### config.mk
export PLATFORM = ihp-sg13g2
export DESIGN_NAME = mem_rsp_demux
export DESIGN_NICKNAME = d
export VERILOG_FILES = /design/src/rtl/mem_rsp_demux.sv
export SDC_FILE = /design/constraint.sdc
export NUM_CORES = 1
export LEC_CHECK = 0
export BUFFER_PORTS_ARGS = -buffer_cell sg13g2_buf_2
export CORE_MARGIN = 20
export CORE_UTILIZATION = 29
export CTS_CLUSTER_SIZE = 6
export DETAILED_ROUTE_END_ITERATION = 16
export GPL_TIMING_DRIVEN = 0
export PLACE_DENSITY_LB_ADDON = 0.1
export REMOVE_ABC_BUFFERS = 1
export SLEW_MARGIN = 20
export SYNTH_ARGS = -nofsm -noshare
export SYNTH_HDL_FRONTEND = slang
export SYNTH_SLANG_ARGS = --single-unit
export TNS_END_PERCENT = 1
### constraint.sdc
create_clock -name clk -period 1.25 [get_ports clk]
set_input_delay 0.125 -clock clk [delete_from_list [all_inputs] [get_ports clk]]
set_output_delay 0.125 -clock clk [all_outputs]
set_load 0.1 [all_outputs]
### src/rtl/mem_rsp_demux.sv
// Purpose: routes memory responses to fetch (a) or LSU (b) using an in-order record of request sources.
// Latency: response path is combinational (0 cycles); a tracked request becomes routable the cycle after it fires.
// Backpressure: rsp_ready follows the selected port's ready; req_ready drops while depth requests are outstanding.
module mem_rsp_demux #(
    parameter int width = 32,
    parameter int depth = 4
) (
    input  logic                       clk,
    input  logic                       rst_n,
    input  logic                       req_fire,
    input  logic                       req_sel,
    output logic                       req_ready,
    input  logic                       rsp_valid,
    input  logic [width-1:0]           rsp_data,
    output logic                       rsp_ready,
    output logic                       a_valid,
    output logic [width-1:0]           a_data,
    input  logic                       a_ready,
    output logic                       b_valid,
    output logic [width-1:0]           b_data,
    input  logic                       b_ready,
    output logic [$clog2(depth):0]     outstanding,
    output logic                       err_overflow,
    output logic                       err_orphan
);
    localparam int aw = $clog2(depth);
    localparam int cw = aw + 1;

    logic [depth-1:0] sel_mem;
    logic [aw-1:0]    wr_ptr;
    logic [aw-1:0]    rd_ptr;
    logic [cw-1:0]    count;
    logic             empty;
    logic             head;
    logic             push;
    logic             pop;

    assign empty       = (count == '0);
    assign head        = sel_mem[rd_ptr];
    assign req_ready   = (count != cw'(depth));
    assign outstanding = count;

    // Route the response toward the port recorded at the head; orphans are swallowed.
    always_comb begin
        a_valid   = rsp_valid && !empty && !head;
        b_valid   = rsp_valid && !empty && head;
        a_data    = rsp_data;
        b_data    = rsp_data;
        rsp_ready = empty ? rsp_valid : (head ? b_ready : a_ready);
    end

    assign push = req_fire && req_ready;
    assign pop  = rsp_valid && !empty && rsp_ready;

    // Source-bit storage; contents are meaningless outside the pointer window, so no reset.
    always_ff @(posedge clk) begin
        if (push) begin
            sel_mem[wr_ptr] <= req_sel;
        end
    end

    // Pointers, occupancy and sticky error flags.
    always_ff @(posedge clk) begin
        if (!rst_n) begin
            wr_ptr       <= '0;
            rd_ptr       <= '0;
            count        <= '0;
            err_overflow <= 1'b0;
            err_orphan   <= 1'b0;
        end else begin
            if (push) begin
                wr_ptr <= wr_ptr + aw'(1);
            end
            if (pop) begin
                rd_ptr <= rd_ptr + aw'(1);
            end
            case ({push, pop})
                2'b10:   count <= count + cw'(1);
                2'b01:   count <= count - cw'(1);
                default: count <= count;
            endcase
            if (req_fire && !req_ready) begin
                err_overflow <= 1'b1;
            end
            if (rsp_valid && empty) begin
                err_orphan <= 1'b1;
            end
        end
    end
endmodule

Word-level counts from Yosys, hierarchy flattened
Index checks and enable logic that the tools add are counted.
{"block": "totals", "regBits": 13, "input_bits": 39, "output_inout_bits": 73, "wordCells": 37}
{"block": "op_classes", "addsub": 4, "magnitude_cmp": 3, "n_eq_ne": 3, "mux": 8, "reduce_logical": 13}
{"operator": "1-bit logical AND", "count": 8}
{"operator": "2-bit by 3-bit < comparator with 1-bit output, second input constant", "count": 2}
{"operator": "3-bit one-hot mux with 2 select lines", "count": 1}
{"operator": "2-bit by 1-bit adder with 2-bit output, second input constant", "count": 2}
{"operator": "4-bit bitwise mux", "count": 1}
{"operator": "1-bit two-way mux", "count": 4}
{"operator": "3-bit by 1-bit adder with 3-bit output, second input constant", "count": 1}
{"operator": "1-bit logical NOT", "count": 3}
{"operator": "3-bit logical NOT", "count": 1}
{"operator": "3-bit != test, second input constant", "count": 1}
{"operator": "3-bit by 1-bit subtractor with 3-bit output, second input constant", "count": 1}
{"operator": "1-bit binary-select mux with 2-bit select", "count": 1}
{"operator": "1-bit demux with 2-bit select", "count": 1}
{"operator": "2-bit by 1-bit == test with 1-bit output, second input constant", "count": 1}
{"operator": "2-bit == test, second input constant", "count": 1}
{"operator": "2-bit by 1-bit >= comparator with 1-bit output, second input constant", "count": 1}
{"operator": "2-bit nonzero test", "count": 1}

Logic depth before layout (Yosys ltp)
Gate-level depths: netlist of the first run.
{"block": "logic_depth", "ltp_word": 7, "depth_mapped": 6, "mapped_depth_nobuf": 5}

Worst setup path after synthesis of the first run
No wires, ideal clock.
{"block": "synth_timing", "path_type": "reg2out", "from": "register count[0] (netlist: outstanding[0])", "to": "output a_valid", "t_arrival_ps": 1490, "required_time_ps": 1125, "setup_slack_ps": -365, "path_stages_with_launch": 5, "path_buffers": 1, "cell_sequence": "dfrbpq_1 buf_8 nor3_2 nor2b_2 nor2b_1"}
{"block": "synth_via", "elab_chain_cells": 4}
{"element": "start, declared", "line_no": "32", "text": "logic [cw-1:0] count;"}
{"element": "start signal, assigned", "line_no": "78", "text": "2'b10: count <= count + cw'(1);"}
{"element": "start signal, assigned", "line_no": "79", "text": "2'b01: count <= count - cw'(1);"}
{"element": "start signal, assigned", "line_no": "80", "text": "default: count <= count;"}
{"element": "3-bit logical NOT", "line_no": "38", "text": "assign empty = (count == '0);"}
{"element": "1-bit logical NOT", "line_no": "45", "text": "a_valid = rsp_valid && !empty && !head;"}
{"element": "1-bit logical AND (2 in a row)", "line_no": "45"}
{"element": "end, declared", "line_no": "16", "text": "output logic a_valid,"}
Every way passes these cells.

Final worst setup path of the first run
{"block": "layout_timing", "from": "register rd_ptr[0]", "to": "output rsp_ready"}
{"block": "layout_via", "elab_chain_cells": 4}
{"element": "start, declared", "line_no": "31", "text": "logic [aw-1:0] rd_ptr;"}
{"element": "start signal, assigned", "line_no": "75", "text": "rd_ptr <= rd_ptr + aw'(1);"}
{"element": "1-bit binary-select mux with 2-bit select", "line_no": "39", "text": "assign head = sel_mem[rd_ptr];"}
{"element": "1-bit two-way mux (not written as such)", "line_no": "39"}
{"element": "1-bit two-way mux (2 in a row)", "line_no": "49", "text": "rsp_ready = empty ? rsp_valid : (head ? b_ready : a_ready);"}
{"element": "end, declared", "line_no": "15", "text": "output logic rsp_ready,"}
Every way passes these cells. The select of a mux whose other input is x is not followed.

==> results of run 1 <==
## final cells by class
type | count | area [um^2]
clock buffer | 3 | 43.5
clock inverter | 1 | 5.44
inverter | 5 | 27.2
tie | 13 | 94.3
timing repair buffer | 27 | 256
sequential | 13 | 639
fill | 383 | 3920
multi-input combinational | 51 | 604
## what timing repair did
| action | 4_1_cts | 5_1_grt |
|---|---|---|
| endpoints found under the setup margin | 3 | 3 |
| resized for setup | 6 | 1 |
| setup buffers | 1 | 9 |
| hold buffers | 0 | 0 |
## worst paths after layout
| check | to | depth (start not counted) | from | slack [ns] |
|---|---|---|---|---|
| max | rsp_ready | 4 | rd_ptr[0] | 0.04 |
| min | outstanding[2] | 3 | rst_n | 0.14 |
| max reg2reg | outstanding[2] | 6 | rd_ptr[0] | 0.10 |
| min reg2reg | err_orphan | 2 | err_orphan | 0.29 |
## routing by layer
layer   vias to the layer above  GRT usage (%)
Metal1                      326              -
Metal2                      336           6.08
Metal3                       43           8.40
Metal4                       51              0
Metal5                        -           3.23
## registers in the layout, indices dropped and copies added, names as in the netlist
register and count:
rd_ptr 2, outstanding 3, err_orphan 1, wr_ptr 2, sel_mem 4, err_overflow 1
## power by group through the flow
stage | Clock, mW | Sequential [mW] | Combinational (mW)
after floorplan | 0 | 0.781 | 0.227
after global placement | 0 | 0.727 | 0.356
after detailed placement | 0 | 0.717 | 0.371
after CTS | 0.195 | 0.710 | 0.397
after global routing | 0.210 | 0.715 | 0.449
final | 0.186 | 0.706 | 0.418
## worst max-delay path, stage by stage, from the launching register on
cell and delay [ns]:
sg13g2_dfrbpq_2 0.21, sg13g2_mux4_1 0.25, sg13g2_mux2_2 0.19, sg13g2_mux2_1 0.15, sg13g2_buf_8 0.11
## cells by family (layout without fill, tap and decap cells)
family                    Yosys count  count (layout)  share of synthesized area, %
buffers and inverters              70              36                          29.2
and+or+nand+nor                    28              28                          14.8
DFF                                13              13                          36.1
AOI/OAI and AO/OA                  10              10                          6.07
muxes                               7               7                          8.44
xor gates and xnor gates            6               6                          4.94
other                               1              13                         0.412
## through the flow
step                setup slack [ns]  area, um^2  cells
finish                        0.0378        1670    113
global route                 -0.0218        1670    113
CTS                          -0.0166        1600    104
detailed placement            0.0316        1510     99
global placement              0.0352        1500     97
floorplan                     -0.374        1360     82
## cells in the mapped netlist
cell type | number | area share [%]
sg13g2_buf_1 | 64 | 26
sg13g2_dfrbpq_1 | 13 | 36
sg13g2_nor2_1 | 8 | 3.3
sg13g2_nand3_1 | 6 | 3.1
sg13g2_inv_1 | 5 | 1.5
sg13g2_mux2_1 | 5 | 5.1
sg13g2_a21o_1 | 3 | 2.2
sg13g2_a21oi_1 | 3 | 1.5
sg13g2_nand2_1 | 3 | 1.2
sg13g2_o21ai_1 | 3 | 1.5
sg13g2_xnor2_1 | 3 | 2.5
sg13g2_xor2_1 | 3 | 2.5
sg13g2_nand4_1 | 2 | 1.2
sg13g2_a21oi_2 | 1 | 0.82
sg13g2_and2_1 | 1 | 0.51
sg13g2_and4_1 | 1 | 0.82
sg13g2_buf_8 | 1 | 1.3
sg13g2_mux2_2 | 1 | 1.1
sg13g2_mux4_1 | 1 | 2.2
sg13g2_nand2_2 | 1 | 0.62
sg13g2_nand3b_1 | 1 | 0.72
sg13g2_nor2_2 | 1 | 0.62
sg13g2_nor2b_1 | 1 | 0.51
sg13g2_nor2b_2 | 1 | 0.72
sg13g2_nor3_1 | 1 | 0.51
sg13g2_nor3_2 | 1 | 0.93
sg13g2_tiehi | 1 | 0.41
==> load_flow_metrics.sql, run 1 <==
INSERT INTO impl_metrics (metric_group, metric, value, unit) VALUES
('pwr', 'total_power', '1.31', 'mW'),
('pwr', 'ir_drop', '5.89', 'mV'),
('global_route', 'global_route_wire_length_before_repair', '6.32', 'mm'),
('finish', 'final_core_utilization', '29.9', '%'),
('detailed_routing', 'drtPass1Iterations', '3', ''),
('placed_design', 'detailedPlacementHpwl', '3.89', 'mm'),
('floorplan', 'die_area', '13900', 'um^2'),
('detailed_routing', 'route.detailed.vias_per_inst', '6.69', ''),
('logic_synthesis', 'yosys_warnings', '1', ''),
('floorplan', 'number_of_well_tap_cells_placed', '0', ''),
('timing', 'layout_min_cycle_time', '1.21', 'ns'),
('finish', 'n_antenna_cell', '0', ''),
('logic_synthesis', 'syn-instance-count', '135', ''),
('finish', 'synthToLayoutAreaGrowth', '-5.35', '%'),
('placed_design', 'place.gp.congestion', '0.472', ''),
('finish', 'finish.net_count', '153', ''),
('finish', 'layout_common_cells', 'sg13g2_tiehi, sg13g2_dfrbpq_1, sg13g2_buf_2', ''),
('detailed_routing', 'number_of_design_rule_violations_left_after_detail_routing', '0', ''),
('detailed_routing', 'routedWlPerCell', '42.6', 'um'),
('detailed_routing', 'metal3_length', '2.22', 'mm'),
('floorplan', 'floorplan.core_area', '5580', 'um^2'),
('logic_synthesis', 'syn_area_per_cell', '13.1', 'um^2'),
('timing', 'fanout_violations', '0', ''),
('clocking', 'cts-root-buf', 'sg13g2_buf_4', ''),
('critical_path', 'worstPathRequired', '1.12', 'ns'),
('floorplan', 'initial_core_util', '31.6', '%'),
('global_route', 'grt_max_degree', '9', ''),
('global_route', 'grt_antenna_before_repair', '0', ''),
('floorplan', 'fp.dieW', '118', 'um'),
('pwr', 'power_switching_share', '29.5', '%'),
('clocking', 'tritoncts', 'done', ''),
('timing', 'worst-slew-pin-transition', '0.236', 'ns'),
('pwr', 'power.share.clock', '14.2', '%'),
('pwr', 'cell_internal_pwr', '924', 'uW'),
('clocking', 'clkLatencyLatePin', '0.18', 'ns'),
('logic_synthesis', 'syn_area', '1760', 'um^2'),
('run', 'maxCapViolCount', '0', ''),
('logic_synthesis', 'synth_cell_type_count', '27', ''),
('clocking', 'cts_max_level', '1', ''),
('pwr', 'net_sw_power', '386', 'uW'),
('detailed_routing', 'drt-metal2-wl', '1.63', 'mm'),
('critical_path', 'critical_path.max_fanout', '6', ''),
('global_route', 'global_route.usage.total', '4.63', '%'),
('global_route', 'grt_pass1_vias', '858', ''),
('detailed_routing', 'wl_metal4', '64', 'um'),
('detailed_routing', 'routed_wl', '4.81', 'mm'),
('timing', 'timing.final.crit_share', '97.0', '%'),
('min_path', 'hold_path.class', 'in -> reg', ''),
('timing', 'maximum_frequency_from_static_timing_analysis', '0.825', 'GHz'),
('clocking', 'cts.sinks', '13', ''),
('timing', 'timing.max_slew.rel_slack', '90.6', '%'),
('finish', 'final_layout_size_suffix_gt1_share', '23.0', '%'),
('detailed_routing', 'num_vias', '756', ''),
('logic_synthesis', 'seq_cells_post_synth', '13', ''),
('detailed_routing', 'maxUsedRoutingLayer', 'Metal5', ''),
('timing', 'report.final.slew_viol_count', '0', ''),
('timing', 'report.final.setup_viol', '0', ''),
('pwr', 'p_leak', '251', 'nW'),
('pwr', 'power_density', '785', 'nW/um^2'),
('clocking', 'cts_buffers', '3', ''),
('floorplan', 'row_count', '19', ''),
('clocking', 'ctsLongestPathBuffers', '2', ''),
('pwr', 'share_seq_of_total_power', '53.9', '%'),
('floorplan', 'ioPinCount', '112', ''),
('critical_path', 'crit_type', 'reg -> out', ''),
('timing', 'min_hold_slack', '0.137', 'ns'),
('detailed_routing', 'drtIter0Drc', '36', ''),
('detailed_routing', 'drt.antenna.violating_nets', '0', ''),
('critical_path', 'worst_setup_path_end_kind', 'output pin', ''),
('timing', 'timing.setup.tns', '0', 'ns'),
('finish', 'final_common_cell', 'sg13g2_tiehi', ''),
('critical_path', 'critPathLaunchType', 'register', ''),
('logic_synthesis', 'sequential_to_total_area_share_from_yosys_stat', '36.1', '%'),
('critical_path', 'worst_ep_arrival_time', '1.09', 'ns'),
('timing', 'timing.clock.skew', '0.00575', 'ns'),
('global_route', 'overflow_left_after_global_routing', '0', ''),
('placed_design', 'numPortBuffers', '15', ''),
('floorplan', 'floorplan.die.height', '118', 'um'),
('timing', 'finalHoldViolations', '0', ''),
('timing', 'grt_setup_unrepaired', 'true', ''),
('pwr', 'comb_pwr_share', '31.9', '%'),
('clocking', 'cts.clk_slew.worst_paths', '0.05', 'ns'),
('outcome', 'outcome', 'complete, no violations', '');
No activity file was read; power rests on OpenSTA's default activity.
==> run 2: changes to the inputs <==
- PLACE_DENSITY_LB_ADDON: 0.1 -> 0.2
- TNS_END_PERCENT: 1 -> 10
==> load_flow_metrics.sql, run 2 (synthesized netlist as in run 1, its figures left out) <==
INSERT INTO impl_metrics (metric_group, metric, value, unit) VALUES
('outcome', 'outcome', 'complete, no violations', ''),
('critical_path', 'critical_path.max_fanout', '6', ''),
('global_route', 'grt_antenna_before_repair', '0', ''),
('critical_path', 'worst_ep_arrival_time', '1.09', 'ns'),
('critical_path', 'reg2reg_slack', '0.10', 'ns'),
('pwr', 'power_density', '793', 'nW/um^2'),
('finish', 'n_antenna_cell', '0', ''),
('detailed_routing', 'drtIter0Drc', '52', ''),
('floorplan', 'floorplan.die.height', '118', 'um'),
('timing', 'maximum_frequency_from_static_timing_analysis', '0.823', 'GHz'),
('floorplan', 'number_of_well_tap_cells_placed', '0', ''),
('timing', 'fanout_violations', '0', ''),
('floorplan', 'die_area', '13900', 'um^2'),
('pwr', 'comb_pwr_share', '32.0', '%'),
('global_route', 'grt_pass1_vias', '815', ''),
('timing', 'grt_setup_unrepaired', 'true', ''),
('global_route', 'overflow_left_after_global_routing', '0', ''),
('placed_design', 'detailedPlacementHpwl', '3.96', 'mm'),
('timing', 'timing.setup.tns', '0', 'ns'),
('timing', 'finalHoldViolations', '0', ''),
('timing', 'timing.max_slew.rel_slack', '91.0', '%'),
('detailed_routing', 'drtPass1Iterations', '4', ''),
('placed_design', 'numPortBuffers', '15', ''),
('timing', 'worst-slew-pin-transition', '0.225', 'ns'),
('clocking', 'cts-root-buf', 'sg13g2_buf_4', ''),
('pwr', 'total_power', '1.31', 'mW'),
('critical_path', 'timing.critical_path.max_delay_family', 'multiplexers', ''),
('finish', 'finish.net_count', '149', ''),
('min_path', 'min_delay_path_depth', '3', ''),
('floorplan', 'floorplan.core_area', '5580', 'um^2'),
('critical_path', 'critical_path.cell_chain', 'mux4_1 > mux2_2 > mux2_1 > buf_8', ''),
('critical_path', 'crit-reg2reg-launch', 'outstanding[0]', ''),
('finish', 'final_design_area_no_fill', '1650', 'um^2'),
('placed_design', 'place.gp.congestion', '0.453', ''),
('global_route', 'global_route_wire_length_before_repair', '6.35', 'mm'),
('detailed_routing', 'drt-metal2-wl', '1.85', 'mm'),
('pwr', 'net_sw_power', '385', 'uW'),
('timing', 'report.final.setup_viol', '0', ''),
('timing', 'timing.clock.skew', '0.00244', 'ns'),
('detailed_routing', 'num_vias', '761', ''),
('critical_path', 'worst_path_largest_cell_delay', '0.25', 'ns'),
('finish', 'layout_common_cells', 'sg13g2_tiehi, sg13g2_buf_2, sg13g2_dfrbpq_1', ''),
('detailed_routing', 'drt.antenna.violating_nets', '0', ''),
('min_path', 'hold_path.class', 'in -> reg', ''),
('floorplan', 'row_count', '19', ''),
('critical_path', 'critical_path.n_buffers_inverters', '1', ''),
('timing', 'layout_min_cycle_time', '1.21', 'ns'),
('finish', 'regMostFlops', 'sel_mem', ''),
('critical_path', 'crit_type', 'reg -> out', ''),
('clocking', 'cts.clk_slew.worst_paths', '0.05', 'ns'),
('clocking', 'cts_max_level', '1', ''),
('finish', 'final_layout_size_suffix_gt1_share', '24.8', '%'),
('timing', 'report.final.slew_viol_count', '0', ''),
('clocking', 'tritoncts', 'done', ''),
('pwr', 'cell_internal_pwr', '921', 'uW'),
('clocking', 'ctsLongestPathBuffers', '2', ''),
('pwr', 'power_switching_share', '29.5', '%'),
('detailed_routing', 'routed_wl', '4.80', 'mm'),
('detailed_routing', 'number_of_design_rule_violations_left_after_detail_routing', '0', ''),
('critical_path', 'worstPathRequired', '1.12', 'ns'),
('detailed_routing', 'route.detailed.vias_per_inst', '6.98', ''),
('clocking', 'cts_buffers', '3', ''),
('placed_design', 'preCtsSetupSlack', '0.0280', 'ns'),
('pwr', 'p_leak', '248', 'nW'),
('pwr', 'ir_drop', '6.49', 'mV'),
('timing', 'timing.final.crit_share', '97.2', '%'),
('finish', 'final_core_utilization', '29.5', '%'),
('finish', 'n_fill_cell', '398', ''),
('finish', 'number_of_flip_flops_in_the_largest_register', '4', ''),
('finish', 'synthToLayoutAreaGrowth', '-6.58', '%'),
('placed_design', 'detailed_place.area', '1510', 'um^2'),
('min_path', 'worstHoldStart', 'rst_n', ''),
('detailed_routing', 'metal3_length', '2.00', 'mm'),
('clocking', 'cts.sinks', '13', ''),
('detailed_routing', 'wl_metal4', '68', 'um'),
('floorplan', 'initial_core_util', '31.6', '%'),
('critical_path', 'critPathLaunchType', 'register', ''),
('floorplan', 'ioPinCount', '112', ''),
('pwr', 'share_seq_of_total_power', '54.0', '%'),
('run', 'maxCapViolCount', '0', ''),
('detailed_routing', 'routedWlPerCell', '44.0', 'um'),
('global_route', 'grt_max_degree', '9', ''),
('critical_path', 'worst_setup_path_end_kind', 'output pin', ''),
('floorplan', 'fp.dieW', '118', 'um'),
('pwr', 'power.share.clock', '14.0', '%'),
('critical_path', 'worst_r2r_path_depth', '7', ''),
('clocking', 'clkLatencyLatePin', '0.17', 'ns'),
('critical_path', 'cp_slowest_cell', 'sg13g2_mux4_1', ''),
('global_route', 'global_route.usage.total', '4.60', '%'),
('min_path', 'sink_of_the_worst_hold_path', 'outstanding[2]', ''),
('timing', 'final.setup.worst_slack', '0.0351', 'ns'),
('critical_path', 'r2r-end', 'outstanding[1]', '');
-- run 2: cell types whose count changed in the layout (fill, tap and decap cells not counted) --
cell,delta
sg13g2_nor2b_1,-1
sg13g2_buf_4,-2
sg13g2_buf_8,+1
sg13g2_nor2b_2,+1
sg13g2_buf_2,+1
sg13g2_buf_1,-4
-- run 2: power by group through the flow --
stage / Combinational (mW) / Clock, mW / Sequential [mW]
2_1_floorplan: 0.227 / 0 / 0.781
3_3_place_gp: 0.355 / 0 / 0.724
3_5_place_dp: 0.372 / 0 / 0.716
4_1_cts: 0.399 / 0.196 / 0.708
5_1_grt: 0.448 / 0.207 / 0.712
6_report: 0.417 / 0.183 / 0.706
-- run 2: tightest hold or removal path: stages --
cell,delay [ns]
sg13g2_buf_2,0.06
sg13g2_nand4_1,0.04
sg13g2_o21ai_1,0.04
-- run 2: layout make-up --
class,instances,area (um^2),share of cell area (%)
sequential,13,639,38.8
multi-input combinational,51,608,36.9
timing repair buffer,23,230,14.0
tie,13,94.3,5.73
clock buffer,3,43.5,2.64
inverter,5,27.2,1.65
clock inverter,1,5.44,0.330
-- run 2: repair_timing --
action	CTS	global route
endpoints found under the setup margin	3	3
gates resized for setup	6	2
hold buffers	0	0
setup buffers	1	5
-- run 2: metal layers --
metal	part of all wire (%)	vias to the layer above	track usage, %
Metal3	42	45	7.09
Metal1	-	319	-
Metal2	38	348	7.75
Metal4	1.4	49	0
Metal5	18	-	3.20
-- run 2: worst max path at each step --
stage | from | to | depth (start not counted)
2_1_floorplan | outstanding[0] | a_valid | 3
3_3_place_gp | rd_ptr[0] | outstanding[1] | 5
3_5_place_dp | rd_ptr[0] | outstanding[1] | 5
4_1_cts | rd_ptr[0] | rsp_ready | 4
5_1_grt | rd_ptr[0] | rsp_ready | 4
6_report | rd_ptr[0] | rsp_ready | 4
-- run 2: metrics by stage --
| stage | hold slack, ns | std cells |
|---|---|---|
| 2_1_floorplan | 0.230 | 82 |
| 3_3_place_gp | 0.252 | 97 |
| 3_5_place_dp | 0.252 | 99 |
| 4_1_cts | 0.118 | 104 |
| 5_1_grt | 0.127 | 109 |
| 6_report | 0.125 | 109 |
==> run 3: changes to the inputs <==
- clock period: 1.25 -> 1.1 ns (I/O delays scaled with it)
==> load_flow_metrics.sql, run 3 (synthesized netlist as in run 1, its figures left out) <==
INSERT INTO impl_metrics (metric_group, metric, value, unit) VALUES
('outcome', 'outcome', 'finished, violations left', ''),
('outcome', 'violations', 'negative setup slack', ''),
('finish', 'finish.net_count', '149', ''),
('critical_path', 'critical_path.max_fanout', '4', ''),
('detailed_routing', 'drtIter0Drc', '40', ''),
('placed_design', 'detailedPlacementHpwl', '3.96', 'mm'),
('floorplan', 'ioPinCount', '112', ''),
('timing', 'worst-slew-pin-transition', '0.215', 'ns'),
('timing', 'finalHoldViolations', '0', ''),
('clocking', 'cts.sinks', '13', ''),
('detailed_routing', 'number_of_design_rule_violations_left_after_detail_routing', '0', ''),
('timing', 'timing.final.crit_share', '106', '%'),
('min_path', 'hold_path.class', 'in -> reg', ''),
('detailed_routing', 'wl_metal4', '43', 'um'),
('floorplan', 'floorplan.die.height', '118', 'um'),
('pwr', 'p_leak', '247', 'nW'),
('finish', 'final_common_cell', 'sg13g2_tiehi', ''),
('placed_design', 'place.gp.congestion', '0.453', ''),
('finish', 'synthToLayoutAreaGrowth', '-4.84', '%'),
('detailed_routing', 'routedWlPerCell', '44.5', 'um'),
('finish', 'regMostFlops', 'sel_mem', ''),
('finish', 'number_of_flip_flops_in_the_largest_register', '4', ''),
('clocking', 'cts_buffers', '3', ''),
('critical_path', 'worst_ep_arrival_time', '1.06', 'ns'),
('min_path', 'min_delay_path_depth', '3', ''),
('finish', 'multi_input_comb_area', '613', 'um^2'),
('detailed_routing', 'routed_wl', '4.85', 'mm'),
('floorplan', 'row_count', '19', ''),
('detailed_routing', 'drtPass1Iterations', '4', ''),
('critical_path', 'worst_path_largest_cell_delay', '0.24', 'ns'),
('critical_path', 'critical_path.cell_chain', 'mux4_1 > mux2_2 > mux2_1 > buf_8', ''),
('detailed_routing', 'drt-metal2-wl', '1.91', 'mm'),
('detailed_routing', 'route.detailed.vias_per_inst', '6.93', ''),
('global_route', 'grt_pass1_vias', '816', ''),
('critical_path', 'timing.critical_path.max_delay_family', 'multiplexers', ''),
('finish', 'layout_common_cells', 'sg13g2_tiehi, sg13g2_buf_2, sg13g2_dfrbpq_1', ''),
('global_route', 'grt-busiest-layer', 'Metal2', ''),
('global_route', 'global_route_metal3_usage', '7.34', '%'),
('critical_path', 'worst_setup_path_end_kind', 'output pin', ''),
('timing', 'report.final.slew_viol_count', '0', ''),
('timing', 'timing.clock.skew', '0.00269', 'ns'),
('critical_path', 'worstPathRequired', '0.99', 'ns'),
('detailed_routing', 'drt.antenna.violating_nets', '0', ''),
('critical_path', 'cp_slowest_cell', 'sg13g2_mux4_1', ''),
('clocking', 'clkLatencyLatePin', '0.17', 'ns'),
('clocking', 'cts.clk_slew.worst_paths', '0.05', 'ns'),
('placed_design', 'detailed_place.area', '1510', 'um^2'),
('timing', 'layout_min_cycle_time', '1.17', 'ns'),
('clocking', 'cts-root-buf', 'sg13g2_buf_4', ''),
('critical_path', 'critical_path.n_buffers_inverters', '1', ''),
('global_route', 'groute.layer.metal4.usage', '0', '%'),
('clocking', 'ctsLongestPathBuffers', '2', ''),
('detailed_routing', 'metal3_length', '2.08', 'mm'),
('floorplan', 'initial_core_util', '31.6', '%'),
('finish', 'n_antenna_cell', '0', ''),
('global_route', 'grt_antenna_before_repair', '0', ''),
('global_route', 'grt_max_degree', '9', ''),
('timing', 'min_hold_slack', '0.111', 'ns'),
('floorplan', 'die_area', '13900', 'um^2'),
('global_route', 'global_route.usage.total', '4.69', '%'),
('timing', 'grt_setup_unrepaired', 'true', ''),
('critical_path', 'crit_type', 'reg -> out', ''),
('clocking', 'tritoncts', 'done', ''),
('critical_path', 'worst_r2r_path_depth', '6', ''),
('placed_design', 'numPortBuffers', '15', ''),
('global_route', 'overflow_left_after_global_routing', '0', ''),
('clocking', 'cts_max_level', '1', ''),
('critical_path', 'critPathLaunchType', 'register', ''),
('timing', 'fanout_violations', '0', ''),
('timing', 'timing.max_slew.rel_slack', '91.4', '%'),
('finish', 'final_layout_size_suffix_gt1_share', '26.6', '%'),
('floorplan', 'floorplan.core_area', '5580', 'um^2'),
('timing', 'maximum_frequency_from_static_timing_analysis', '0.854', 'GHz'),
('finish', 'seqCellArea', '640', 'um^2'),
('pwr', 'ir_drop', '7.36', 'mV'),
('floorplan', 'number_of_well_tap_cells_placed', '0', ''),
('finish', 'final_design_area_no_fill', '1680', 'um^2'),
('global_route', 'grt_use_metal2', '8.16', '%'),
('critical_path', 'critical_path_cell_count', '4', ''),
('global_route', 'global_route_wire_length_before_repair', '6.47', 'mm'),
('finish', 'n_fill_cell', '401', ''),
('timing', 'final.setup.worst_slack', '-0.0709', 'ns'),
('floorplan', 'fp.dieW', '118', 'um'),
('timing', 'report.final.setup_viol', '5', ''),
('pwr', 'power_density', '901', 'nW/um^2'),
('pwr', 'total_power', '1.51', 'mW'),
('detailed_routing', 'num_vias', '755', ''),
('critical_path', 'reg2reg_slack', '-0.05', 'ns'),
('timing', 'timing.setup.tns', '-0.155', 'ns'),
('run', 'maxCapViolCount', '0', '');
[run 3: changes by cell type in the layout (fill, tap and decap cells not counted)]
cell | previous run | this run
sg13g2_a21oi_1 | 3 | 2
sg13g2_a21oi_2 | 1 | 2
sg13g2_buf_2 | 13 | 12
sg13g2_buf_4 | 4 | 3
sg13g2_buf_8 | 2 | 4
sg13g2_dfrbpq_1 | 12 | 11
sg13g2_dfrbpq_2 | 1 | 2
[run 3: worst paths after layout]
check	startpoint	to
worst min-delay path	rst_n	outstanding[2]
worst max-delay path	rd_ptr[0]	rsp_ready
worst min register to register	err_orphan	err_orphan
worst max register to register	rd_ptr[0]	outstanding[1]
[run 3: per-layer routing]
layer	up-vias	part of all wire (%)
Metal1	319	-
Metal2	351	39
Metal3	42	43
Metal4	43	0.89
Metal5	-	17
[run 3: worst reg2reg max path: cells and delay by family, from the launching register on]
kind / cells / stage delay [ns]
AO/OA/AOI/OAI: 3 / 0.32
buffers and inverters: 1 / 0.09
flip-flops: 1 / 0.21
multiplexers: 2 / 0.42
[run 3: per-stage QoR]
step	utilization, %	setup WS, ns	instances
final	30.1	-0.0709	109
after global routing	30.1	-0.130	109
after CTS	29.6	-0.0991	109
after detailed placement	27.1	-0.122	99
after global placement	26.8	-0.110	97
after floorplan	-	-0.509	82
[run 3: area by class of cell]
class / instances / share of cell area [%]
inverter: 5 / 1.62
clock inverter: 1 / 0.324
clock buffer: 3 / 2.59
tie: 13 / 5.62
multi-input combinational: 51 / 36.5
timing repair buffer: 23 / 15.1
sequential: 13 / 38.2
[run 3: where the power goes]
group          switching [mW]  internal (mW)
registers              0.0462          0.760
logic                   0.295          0.203
clock network           0.104          0.103
[run 3: repair_timing]
item,4_1_cts,5_1_grt
resized for setup,10,3
endpoints found under the setup margin,8,11
hold buffers,0,0
pin swaps,1,0
setup buffers,6,0
